### src/rtl/serial_paralelo_rx.sv
// Serial-to-parallel receiver: finds byte alignment from comma symbols and
// delivers aligned data bytes with a valid flag, all in the bit-rate domain.
module serial_paralelo_rx #(
    parameter logic [7:0]  COMMA  = 8'hBC,
    parameter int unsigned BC_REQ = 4
) (
    input  logic       clk_32f,
    input  logic       reset,
    input  logic       data_in,
    output logic [7:0] data_out,
    output logic       valid_out,
    output logic       active,
    output logic       byte_strobe
);

    typedef enum logic [1:0] {
        StBuscando,
        StContando,
        StSincronizado
    } state_e;

    localparam logic [3:0] BcReq = 4'(BC_REQ);

    state_e     state_q;
    logic [7:0] sr_q;
    logic [2:0] bit_cnt_q;
    logic [3:0] bc_cnt_q;
    logic [7:0] nxt;
    logic       boundary;
    logic       is_comma;

    assign nxt      = {sr_q[6:0], data_in};
    assign boundary = (bit_cnt_q == 3'd7);
    assign is_comma = (nxt == COMMA);

    always_ff @(posedge clk_32f) begin
        if (reset) begin
            state_q     <= StBuscando;
            sr_q        <= 8'h00;
            bit_cnt_q   <= 3'd0;
            bc_cnt_q    <= 4'd0;
            data_out    <= 8'h00;
            valid_out   <= 1'b0;
            active      <= 1'b0;
            byte_strobe <= 1'b0;
        end else begin
            sr_q        <= nxt;
            byte_strobe <= 1'b0;
            case (state_q)
                StBuscando: begin
                    // Bit-level search: any position may start a comma.
                    if (is_comma) begin
                        bit_cnt_q <= 3'd0;
                        bc_cnt_q  <= 4'd1;
                        if (BcReq == 4'd1) begin
                            state_q <= StSincronizado;
                            active  <= 1'b1;
                        end else begin
                            state_q <= StContando;
                        end
                    end
                end
                StContando: begin
                    bit_cnt_q <= bit_cnt_q + 3'd1;
                    if (boundary) begin
                        if (is_comma) begin
                            bc_cnt_q <= bc_cnt_q + 4'd1;
                            if (bc_cnt_q + 4'd1 == BcReq) begin
                                state_q <= StSincronizado;
                                active  <= 1'b1;
                            end
                        end else begin
                            bc_cnt_q <= 4'd0;
                            state_q  <= StBuscando;
                        end
                    end
                end
                StSincronizado: begin
                    bit_cnt_q <= bit_cnt_q + 3'd1;
                    if (boundary) begin
                        byte_strobe <= 1'b1;
                        if (is_comma) begin
                            valid_out <= 1'b0;
                        end else begin
                            data_out  <= nxt;
                            valid_out <= 1'b1;
                        end
                    end
                end
                default: state_q <= StBuscando;
            endcase
        end
    end

endmodule
### config.mk
export PLATFORM = ihp-sg13g2
export DESIGN_NAME = serial_paralelo_rx
export DESIGN_NICKNAME = d
export VERILOG_FILES = /design/src/rtl/serial_paralelo_rx.sv
export SDC_FILE = /design/constraint.sdc
export NUM_CORES = 1
export LEC_CHECK = 0
export ABC_CLOCK_PERIOD_IN_PS = 1400
export BUFFER_PORTS_ARGS = -buffer_cell sg13g2_buf_2
export CAP_MARGIN = 20
export CORE_ASPECT_RATIO = 1.5
export CORE_MARGIN = 24
export CORE_UTILIZATION = 30
export CTS_CLUSTER_DIAMETER = 50
export DETAILED_ROUTE_END_ITERATION = 7
export MAX_ROUTING_LAYER = Metal4
export PLACE_DENSITY = 0.5
export SLEW_MARGIN = 20
export SYNTH_ARGS = -nofsm -noshare
export SYNTH_HDL_FRONTEND = slang
export SYNTH_SLANG_ARGS = --single-unit
### constraint.sdc
create_clock -name clk_32f -period 1.4 [get_ports clk_32f]
set_input_delay 0.14 -clock clk_32f [delete_from_list [all_inputs] [get_ports clk_32f]]
set_output_delay 0.14 -clock clk_32f [all_outputs]
set_load 0.1 [all_outputs]
==> reports/summary.md, run 1 <==
In the final layout, the share of cells above drive strength 1 is 12.3%. The worst ir drop on vdd is 6.08 mV, and the number of antenna violations at the first check in global routing is 0. The ratio of total power to cell area is 499 nW/um^2. The floorplan step defined a die boundary enclosing 18900 sq um.

Entering global routing, the biggest net connects 9 pins. The number of I/O pins is 14. For the via count of the first global-routing pass, the log shows 1081.

The wire length on Metal2 was 2.53 mm; the total number of placement rows was 28. After synthesis, the largest area contributor takes up 56.0% of total cell area. TritonCTS built the clock tree. The amount of wire on Metal3 after detailed routing was 1.59 mm; the global-route usage over all layers was 4.62%. CTS built an H-tree with a depth of 2. The flow inserted 0 tap cells. The logs give 27 for the clock sink total and 0 for the post-cts sizing count. The type of the setup path with the least slack was flop to flop.

For the worst setup path, the data required time is 1.46 ns. For this design the static power due to leakage is 0.307 uW. The clock transition time at the flip-flop clock pins of the worst setup and hold paths is 0.05 ns, and the number of distinct standard cells referenced by the synthesized netlist is 27.

The average size of a mapped cell was 16.9 sq um. The tightest hold path in the finished design has a slack of 0.114 ns. Relative to the synthesized area, the layout overhead comes to 16.1%. For the clock latency on the worst-skew pair, the log shows 0.20 ns. The largest single stage delay on the critical path is 0.20 ns. Measured on the finished design, the core utilization comes to 36.0%. The run gives 0.231 ns as the least setup slack across all paths after layout. Data on the critical path arrives at its endpoint at 1.22 ns.

The per-cell routed wire length was 22.9 um. At the pin with the least slew margin, the transition time is 0.219 ns. The first global-routing pass estimated 6.93 mm of wire. The number of warnings printed during yosys synthesis is 1, and the worst setup slack before clock tree synthesis is 0.261 ns. The worst setup path is captured at a flop. The tools report the fill cell total of the finished layout as 518.

The most frequent cell on the critical path is sg13g2_nand4_1. The biggest area contributor in the post-synthesis netlist is sg13g2_dfrbpq_1. The detailed router placed 1085 vias in this run. For the number of nets in the layout, the log shows 191.

For this run, the leading register cell type out of synthesis is sg13g2_dfrbpq_1. Measured along the x axis, the die boundary spans 120 um. The master of the slowest instance on the critical path was sg13g2_dfrbpq_1. For this run, the detailed router's first-pass iteration total came to 4. Setup violations remaining at the end of the flow were counted as 0. Across the routed clock network, the largest skew measured is 0.00653 ns. The type of the tightest min-delay check is input pin to flop. The worst pin sits at a relative slew slack of 91.3%. The final critical path time including I/O delays and setup is 1.17 ns.

Detailed placement ended at an HPWL of 3.39 mm. The height of the die came out at 157 um. Clock tree synthesis inserted a total of 5 buffers.

Starting density of the core: 31.0%. The first routing iteration left 79 violations. Total power consumption of the routed design: 1370 uW. Signal routing reaches up to Metal4.

At the end of routability-driven placement, the weighted congestion stood at 0.565. Synthesis inferred 27 register bits. The buffer type at the clock tree root is sg13g2_buf_4. Sorting the synthesized cells by area gives the leading types as sg13g2_dfrbpq_1, sg13g2_a21oi_1, sg13g2_nand3_1.

The sum of negative setup slack came out at 0 ns. The worst hold path was traced through 2 stages. Number of max-fanout violations in the final report: 0. Walking the worst path, the cells encountered are nand4_1 -> nor3_2 -> buf_2 -> nand4_1 -> a221oi_1.

Setup repair after global routing left no endpoint under its margin. In this run the tool buffered the top-level ports with 13 buffer cells. The worst setup path is launched from a flop. Dividing the final minimum period by the clock period gives 83.5%. The tools report the total setup buffers inserted after CTS as 0.

The share of the Yosys chip area taken by registers is 56.0%. The number of cells on the worst reg-to-reg path was 5; the worst-path maximum fanout was 7. Timing would allow up to 0.855 GHz.

The hold violation count in the final report was 0; the maximum root-to-sink buffer count was 2. Synthesis handed over a netlist of 140 instances. For this run the aggregate overflow at the end of global routing stands at 0. The run finished with clean final reports. For the number of max-slew violations in the final report, the log shows 0. The number of inserted diodes was 0. The region available for standard cell placement spans 7620 sq um.

The mapped netlist covers 2360 sq um. For the hold buffer count at CTS, the log shows 0. The total detailed-routing wirelength was 4.28 mm. The run gives 150 um as the amount of wire on Metal4 after detailed routing.

The run gives 0 as the number of remaining DRC errors. Max-cap violations in this run came to 0. In this run the remaining antenna-violating nets after routing total 0. The number of vias per cell after detailed routing came out at 5.80.
synthesized netlist by cell type (all sizes together) (2+ instances only):
library cell	count
a21oi	19
and2	5
buf	8
dfrbpq	27
inv	5
nand2	10
nand2b	6
nand3	13
nand4	3
nor2	6
nor2b	10
nor3	4
nor4	2
o21ai	10
or2	4
sequential cells by signal (all words and copies together) (netlist names):
name         flops
valid_out        1
state_q          2
bit_cnt_q        3
sr_q             7
bc_cnt_q         4
data_out         8
byte_strobe      1
active           1
critical path, delay by kind of cell, from the launching register on:
kind	cells	cell delay, ns
DFF	1	0.20
AOI/OAI and AO/OA	1	0.15
and+or+nand+nor	3	0.52
buffers and inverters	1	0.17
stage by stage:
stage | std cells | cell area [sq um]
after global routing | 187 | 2740
after CTS | 187 | 2740
after global placement | 181 | 2660
after floorplan | 166 | 2550
final | 187 | 2740
after detailed placement | 181 | 2660
worst paths after layout:
kind | start | to | slack, ns
worst max register to register | sr_q[3]$_SDFF_PP0_ | bc_cnt_q[2]$_SDFFE_PP0P_ | 0.23
worst min-delay path | data_in | sr_q[0]$_SDFF_PP0_ | 0.11
worst min register to register | active$_SDFFE_PP0P_ | active$_SDFFE_PP0P_ | 0.29
worst max-delay path | sr_q[3]$_SDFF_PP0_ | bc_cnt_q[2]$_SDFFE_PP0P_ | 0.23
cell usage in the layout (no fill, tap or decap), drive strengths merged:
cell type  count
nor3           4
a21oi         19
nand2         10
and3           1
nand2b         6
tiehi         27
nand3         13
a22oi          1
or2            4
nand4          3
or3            1
o21ai         10
mux2           1
nor4           2
inv            6
buf           28
nor2           6
or4            1
a21o           1
and2           5
nor2b         10
a221oi         1
dfrbpq        27
cells by family (layout without fill, tap and decap cells):
group,after synthesis,after routing,share of synthesized area (%)
mux,1,1,0.769
compound gates,32,32,12.8
other cells,1,27,0.307
flops,27,27,56.0
simple gates,66,66,25.6
buf+inv,13,34,4.54
report_power, final:
group / switching, uW / internal [uW]
Clock: 163 / 134
Combinational: 17.4 / 6.30
Sequential: 1.75 / 1040
Total: 183 / 1180
layer usage:
layer,up-vias,track usage (%)
Metal4,0,0
Metal5,-,-
Metal1,572,-
Metal2,475,9.55
Metal3,38,4.38
area by class of cell:
type,count,area [sq um],share of cell area [%]
clock buffer,5,72.6,2.65
clock inverter,1,5.44,0.199
inverter,5,27.2,0.993
multi-input combinational,99,924,33.7
sequential,27,1320,48.2
tie,27,196,7.15
timing repair buffer,23,194,7.08
Note: power is estimated with default switching activity, not from simulation.
==> run 2: changes to the inputs <==
--- a/config.mk
+++ b/config.mk
@@ -5,7 +5,7 @@
 export SDC_FILE = /design/constraint.sdc
 export NUM_CORES = 1
 export LEC_CHECK = 0
-export ABC_CLOCK_PERIOD_IN_PS = 1400
+export ABC_CLOCK_PERIOD_IN_PS = 1020
 export BUFFER_PORTS_ARGS = -buffer_cell sg13g2_buf_2
 export CAP_MARGIN = 20
 export CORE_ASPECT_RATIO = 1.5
@@ -14,7 +14,7 @@
 export CTS_CLUSTER_DIAMETER = 50
 export DETAILED_ROUTE_END_ITERATION = 7
 export MAX_ROUTING_LAYER = Metal4
-export PLACE_DENSITY = 0.5
+export PLACE_DENSITY = 0.52
 export SLEW_MARGIN = 20
 export SYNTH_ARGS = -nofsm -noshare
 export SYNTH_HDL_FRONTEND = slang
==> constraint.sdc (replaced) <==
create_clock -name clk_32f -period 1.02 [get_ports clk_32f]
set_input_delay 0.102 -clock clk_32f [delete_from_list [all_inputs] [get_ports clk_32f]]
set_output_delay 0.102 -clock clk_32f [all_outputs]
set_load 0.1 [all_outputs]
==> reports/summary.md, run 2 (synthesis gave the netlist of run 1 again) <==
The worst hold path terminates at sr_q[0]$_SDFF_PP0_. Across the VDD grid, the largest voltage drop is 5.23 mV. Setup repair after global routing could not meet its margin everywhere. In this run the count of I/O pins placed on the die edge is 14.

The type of the tightest min-delay check is input pin to flop. The hold violation count in the final report is 0, and the area inside the core boundary is 7620 sq um. CTS built an H-tree with a depth of 2. Before CTS, the worst setup slack after placement is -0.0634 ns. The chip width was 120 um. In this run the critical register-to-register path is launched from sr_q[3]$_SDFF_PP0_. Per report_power, the combinational group accounts for 2.0% of the total.

The clock transition time at the flip-flop clock pins of the worst setup and hold paths is 0.05 ns, and the delay contributed by the slowest stage of the critical path is 0.22 ns. The number of max-fanout violations in the final report came out at 0. Wires add up to 4.25 mm. The net count of the finished layout is 213.

Relative to the synthesized area, the layout overhead comes to 25.0%. The number of flip-flops in the largest register is 8, and the number of setup violations in the final report is 0. The count of buffers inserted at the top-level ports is 13, and the maximum clock frequency is 1.00 GHz. The design draws 1880 uW.

The transition at the pin with the smallest max-transition slack works out to 0.217 ns. Power spent charging and discharging nets: 250 uW. For the final HPWL from detailed placement, the log shows 3.35 mm.

Before antenna repair, the detailed router went through 4 iterations. The final weighted congestion in routability-driven placement is 0.567, and the height of the die is 157 um. The origin of the worst setup path was sr_q[3]$_SDFF_PP0_. The number of antenna violations at the first check in global routing is 0.

The worst-path maximum fanout came out at 6. Across the routed clock network, the largest skew measured is 0.00384 ns. STA classifies the critical path endpoint as a flop. The die covers 18900 sq um. The clock network is responsible for 21.7% of the overall power. Entering global routing, the biggest net connects 9 pins.

The tools report the buffer type at the clock tree root as sg13g2_buf_4. The ratio of total power to cell area works out to 637 nW/um^2. The tools report the overflow left after global routing as 0. The tools report the share of power burned in registers as 76.4%. TritonCTS built the clock tree. The logs give 0 for the number of inserted diodes and 0.02 ns for the slack of the worst reg-to-reg path. The detailed-route via count is 1133, and the number of remaining DRC errors is 0. The number of cells on the worst reg-to-reg path came out at 6. In this run the critical register-to-register path is captured at data_out[5]$_SDFFE_PP0P_. The hold buffer count at CTS is 0, and the number of cells on the worst hold path is 2. Across the run, the number of max-cap violations was 0. The critical path in this run is classified as flop to flop. The logs give 5 for the number of buffers inserted during clock tree synthesis and 0 for the number of max-slew violations in the final report. The via count of the first global-routing pass was 1105.

The starting density of the core is 31.0%, and the wire length of the first global-routing pass is 6.95 mm. The clock passes through at most 2 buffers. The first routing iteration left 89 violations.

For the clock sink total, the log shows 27. After detailed routing, the average wire length per cell comes to 20.3 um. The worst endpoint data arrival time was 1.07 ns. The tools report the element type at the critical path start as a flop. Cell internal power was estimated by the tool at 1630 uW. For the worst setup path, the data required time is 1.10 ns. Net switching is 13.3% of the power. The number of antenna-violating nets in the routed design is 0.

Across every metal layer, demand over resource in global routing totals 4.75%. The normalized max-slew margin is 91.3%. In the final layout, the share of cells above drive strength 1 is 15.3%. The slowest stage of the critical path belongs to the cell sg13g2_or3_2. In the final layout, the registers with the most flip-flops are data_out x8, sr_q x7, bc_cnt_q x4. The clock latency on the worst-skew pair is 0.20 ns, and the final critical path time including I/O delays and setup is 0.997 ns. Using the TritonRoute via totals, the vias-per-cell ratio works out to 5.42.

Final core utilization: 38.7%. The register with the most flip-flops in the final layout is data_out. Traced cell by cell, the critical path runs through nand4_1 -> buf_1 -> or3_2 -> buf_8 -> nand3_1 -> a21oi_1.

The tools report the worst hold path startpoint as data_in. For this design the static power due to leakage is 0.297 uW. Row generation in the floorplan step produced 28 rows. The run finished with clean final reports. Leaving out fill and tap cells, the most frequent cells in the layout are sg13g2_dfrbpq_1, sg13g2_tiehi, sg13g2_buf_1. With fillers left out, the area of the finished cells amounts to 2950 sq um. Once placement finished, the instance area stood at 2780 sq um. The flow inserted 0 tap cells. Setup slack on the critical path of the routed design comes to 0.0227 ns. Of the available clock period, the critical path in the final layout requires 97.8%.
## run 2: changes by cell type in the layout (fill, tap and decap cells not counted)
cell	delta
sg13g2_buf_1	+17
sg13g2_buf_2	+3
sg13g2_a21oi_1	-2
sg13g2_a21oi_2	+2
sg13g2_buf_4	+1
sg13g2_buf_8	+1
sg13g2_nand2_1	-1
sg13g2_nand2_2	+1
sg13g2_nand2b_1	-1
sg13g2_nand2b_2	+1
## run 2: cell type report
| cell class | count | area [sq um] |
|---|---|---|
| repair buffers | 45 | 383 |
| inverters | 5 | 27.2 |
| clock inverters | 1 | 5.44 |
| clock buffers | 5 | 72.6 |
| multi-input cells | 99 | 943 |
| tie cells | 27 | 196 |
| fillers | 511 | 4670 |
| flip-flops and latches | 27 | 1320 |
## run 2: worst max-delay path: cells and delay by family, from the launching register on
family          cells  cell delay, ns
buf+inv             2            0.22
flops               1            0.19
compound gates      1            0.06
simple gates        3            0.42
## run 2: power by group through the flow
stage                     clock network (uW)  registers, uW  logic, uW
final                                    407           1430       37.2
after global routing                     471           1430       42.6
after CTS                                430           1430       33.7
after detailed placement                   0           1450       33.6
after global placement                     0           1450       33.4
after floorplan                            0           1450       24.2
## run 2: worst max-delay path by stage
| stage | endpoint | slack, ns |
|---|---|---|
| floorplan | active$_SDFFE_PP0P_ | 0.04 |
| global placement | data_out[6]$_SDFFE_PP0P_ | -0.02 |
| detailed placement | bc_cnt_q[1]$_SDFFE_PP0P_ | -0.06 |
| CTS | data_out[5]$_SDFFE_PP0P_ | -0.004 |
| global route | bc_cnt_q[2]$_SDFFE_PP0P_ | -0.04 |
| finish | data_out[5]$_SDFFE_PP0P_ | 0.02 |
## run 2: through the flow
stage	setup TNS, ns	instances	hold slack [ns]
after global placement	-0.0924	196	0.275
after global routing	-0.346	209	0.0546
after CTS	-0.00359	207	0.0644
after detailed placement	-0.353	196	0.278
final	0	209	0.0701
after floorplan	0	166	0.192
## run 2: routing by layer
metal | share of wire [%] | routed length, um | GRT usage [%] | up-vias
Metal5 | 0 | 0 | - | -
Metal4 | 3.8 | 160 | 0 | 0
Metal3 | 33 | 1420 | 4.36 | 29
Metal2 | 63 | 2670 | 10.0 | 482
Metal1 | - | - | - | 622
## run 2: timing repair
item	CTS	global route
pin swaps	3	7
setup endpoints to repair	12	17
setup buffers	5	2
gates resized for setup	1	5
==> run 3: changes to the inputs <==
--- a/config.mk
+++ b/config.mk
@@ -15,6 +15,7 @@
 export DETAILED_ROUTE_END_ITERATION = 7
 export MAX_ROUTING_LAYER = Metal4
 export PLACE_DENSITY = 0.52
+export SETUP_SLACK_MARGIN = 0.15
 export SLEW_MARGIN = 20
 export SYNTH_ARGS = -nofsm -noshare
 export SYNTH_HDL_FRONTEND = slang
==> reports/summary.md, run 3 (synthesis gave the netlist of run 1 again) <==
The H-tree was split into 2 levels. In this design, the stage delay of the slowest critical-path cell is 0.19 ns. The tools report the fill cell total of the finished layout as 503. The worst hold path begins at data_in. Setup repair after global routing could not meet its margin everywhere. The logs give 195 for the total placed cells including tap cells and 0 for the number of remaining DRC errors.

Between clock sinks in the finished design, the worst skew comes to 0.00420 ns. Uppermost signal routing layer after detailed routing: Metal4. At the pin with the least slew margin, the transition time is 0.218 ns. For this run, the top clock speed supported by timing is 1.02 GHz. Entering global routing, the biggest net connects 9 pins. In this run the core area contains 28 standard-cell rows.

The master of the slowest instance on the critical path is sg13g2_dfrbpq_1. The worst setup path is captured at a flop. The flow ran to the end, and the final reports show no timing, DRC or antenna violations.

The via count of the first global-routing pass was 1169. The chip width is 120 um, and the number of vias per cell after detailed routing is 5.50. Number of nets in the layout: 214.

The total detailed-routing wirelength was 4.53 mm. The number of max-slew violations in the final report was 0; the starting density of the core was 31.0%. The first global-routing pass estimated 7.47 mm of wire. The endpoint of the worst hold-timing path is sr_q[0]$_SDFF_PP0_. Once routing completed, OpenROAD measured the worst setup slack at 0.0394 ns.

The type of the setup path with the least slack was flop to flop. The detailed router put a total of 2.82 mm of wire on Metal2. The library cells used most frequently in the layout, excluding fill and tap cells, are sg13g2_tiehi, sg13g2_dfrbpq_1, sg13g2_buf_1. The run gives 0 as the number of setup violations in the final report. The endpoint identified for the worst register-to-register timing path is bc_cnt_q[3]$_SDFFE_PP0P_.

The number of cells on the worst reg-to-reg path was 6; the worst ir drop on vdd was 4.08 mV. After floorplanning, the core was sized to cover 7620 sq um. Walking the worst path, the cells encountered are nand4_1 -> nor3_2 -> buf_2 -> buf_2 -> nand4_1 -> nand3_1. Summing all non-filler instances in the final layout gives an area of 3070 sq um. For the worst setup path, the data required time is 1.10 ns.

The leakage power is 0.291 uW, and the final critical path time including I/O delays and setup is 0.981 ns. Dividing total power by cell area gives a power density of 612 nW/um^2. The routed design uses 105 um of Metal4 wire. The overflow left after global routing came out at 0. The most flop-heavy register is data_out. In the global route stage, overall resource usage came out at 5.08%. Of the available clock period, the critical path in the final layout requires 96.1%. The number of inserted diodes is 0, and the final cell count without fillers is 210.

The tools report the worst endpoint data arrival time as 1.06 ns. The area occupied by registers is 1320 sq um, and the clock sink total is 27. The first detailed-routing pass took 4 iterations. Number of flip-flops in the largest register: 8. CTS placed an instance of sg13g2_buf_4 at the clock tree root. STA classifies the critical path startpoint as a flop. The logs give 3.44 mm for the final HPWL from detailed placement and 18900 sq um for the full die area. The detail route stage leaves a number of antenna-violating nets equal to 0.

In this run the tool buffered the top-level ports with 13 buffer cells. The height of the die came out at 157 um. The run gives 99 as the starting DRC count in detailed routing.

For the hold violation count in the final report, the log shows 0. The congestion estimate from routability-driven global placement came to 0.574. The startpoint identified for the worst register-to-register timing path is sr_q[3]$_SDFF_PP0_. The multi-input combinational cells in the finished layout cover a total of 994 sq um. The post-place instance area was 2800 sq um; the clock latency on the worst-skew pair was 0.19 ns. The library cell used most frequently in the layout, excluding fill and tap cells, is sg13g2_tiehi. The maximum root-to-sink buffer count is 2. In this run the tightest slew margin relative to its limit is 91.3%. Number of cells on the worst hold path: 2. The largest registers in the layout are data_out x8, sr_q x7, bc_cnt_q x4. In the final timing run, aggregate negative setup slack is 0 ns. The tap cell count was 0; the number of I/O pins was 14. The run gives 1155 as the detailed-route via count. The per-cell routed wire length was 21.6 um. The number of max-fanout violations in the final report was 0; the number of buffers inserted during clock tree synthesis was 5. The share of cells above drive strength 1 works out to 20.5%. The amount of wire on Metal3 after detailed routing was 1.60 mm. The number of antenna violations at the first check in global routing is 0.

After clock tree synthesis, the clock-pin slew on the worst setup and hold paths is 0.05 ns. The min-delay analysis places its worst path in the category input pin to flop. Before CTS, the worst setup slack after placement is -0.0485 ns.

The slack of the worst reg-to-reg path is 0.04 ns. The worst-path maximum fanout is 6. TritonCTS built the clock tree. The final core utilization came out at 40.3%. From synthesis to final layout, the design area changed by 30.1%. The tools report the max-cap violation count as 0.
[run 3: how the worst max path moves through the flow]
| stage | cells after the start | end | slack, ns | start |
|---|---|---|---|---|
| 4_1_cts | 6 | bc_cnt_q[3]$_SDFFE_PP0P_ | 0.01 | sr_q[6]$_SDFF_PP0_ |
| 3_5_place_dp | 5 | data_out[2]$_SDFFE_PP0P_ | -0.05 | sr_q[2]$_SDFF_PP0_ |
| 3_3_place_gp | 5 | data_out[4]$_SDFFE_PP0P_ | -0.01 | sr_q[3]$_SDFF_PP0_ |
| 6_report | 6 | bc_cnt_q[3]$_SDFFE_PP0P_ | 0.04 | sr_q[3]$_SDFF_PP0_ |
| 2_1_floorplan | 5 | active$_SDFFE_PP0P_ | 0.04 | sr_q[3]$_SDFF_PP0_ |
| 5_1_grt | 5 | bc_cnt_q[2]$_SDFFE_PP0P_ | -0.02 | sr_q[1]$_SDFF_PP0_ |
[run 3: through the flow]
stage	hold slack, ns	power [uW]
finish	0.0735	1880
global route	0.0693	1950
floorplan	0.192	1480
detailed placement	0.272	1490
global placement	0.276	1490
CTS	0.0671	1900
[run 3: power breakdown]
group	switching [uW]	total, uW	internal, uW
combinational	27.0	36.8	9.80
sequential	1.76	1430	1430
clock	225	409	185
total	253	1880	1630
[run 3: critical path, delay by kind of cell, from the launching register on]
| family | cells | cell delay [ns] |
|---|---|---|
| and+or+nand+nor | 4 | 0.44 |
| buffers and inverters | 2 | 0.24 |
| DFF | 1 | 0.19 |
[run 3: cell type report]
cell class,instances,share of cell area [%]
Clock inverter,1,0.177
Clock buffer,5,2.36
Sequential cell,27,43.1
Timing Repair Buffer,46,14.7
Inverter,5,0.886
Tie cell,27,6.38
Multi-Input combinational cell,99,32.4
[run 3: what timing repair did]
action                                  in CTS  in global routing
setup buffers                                6                  3
endpoints found under the setup margin      19                 20
resized for setup                           10                 10
hold buffers                                 0                  0
pin swaps                                    7                  6
[run 3: layer usage]
metal	GRT usage, %	up-vias
Metal1	-	618
Metal2	10.5	512
Metal3	4.86	25
Metal4	0	0
Metal5	-	-
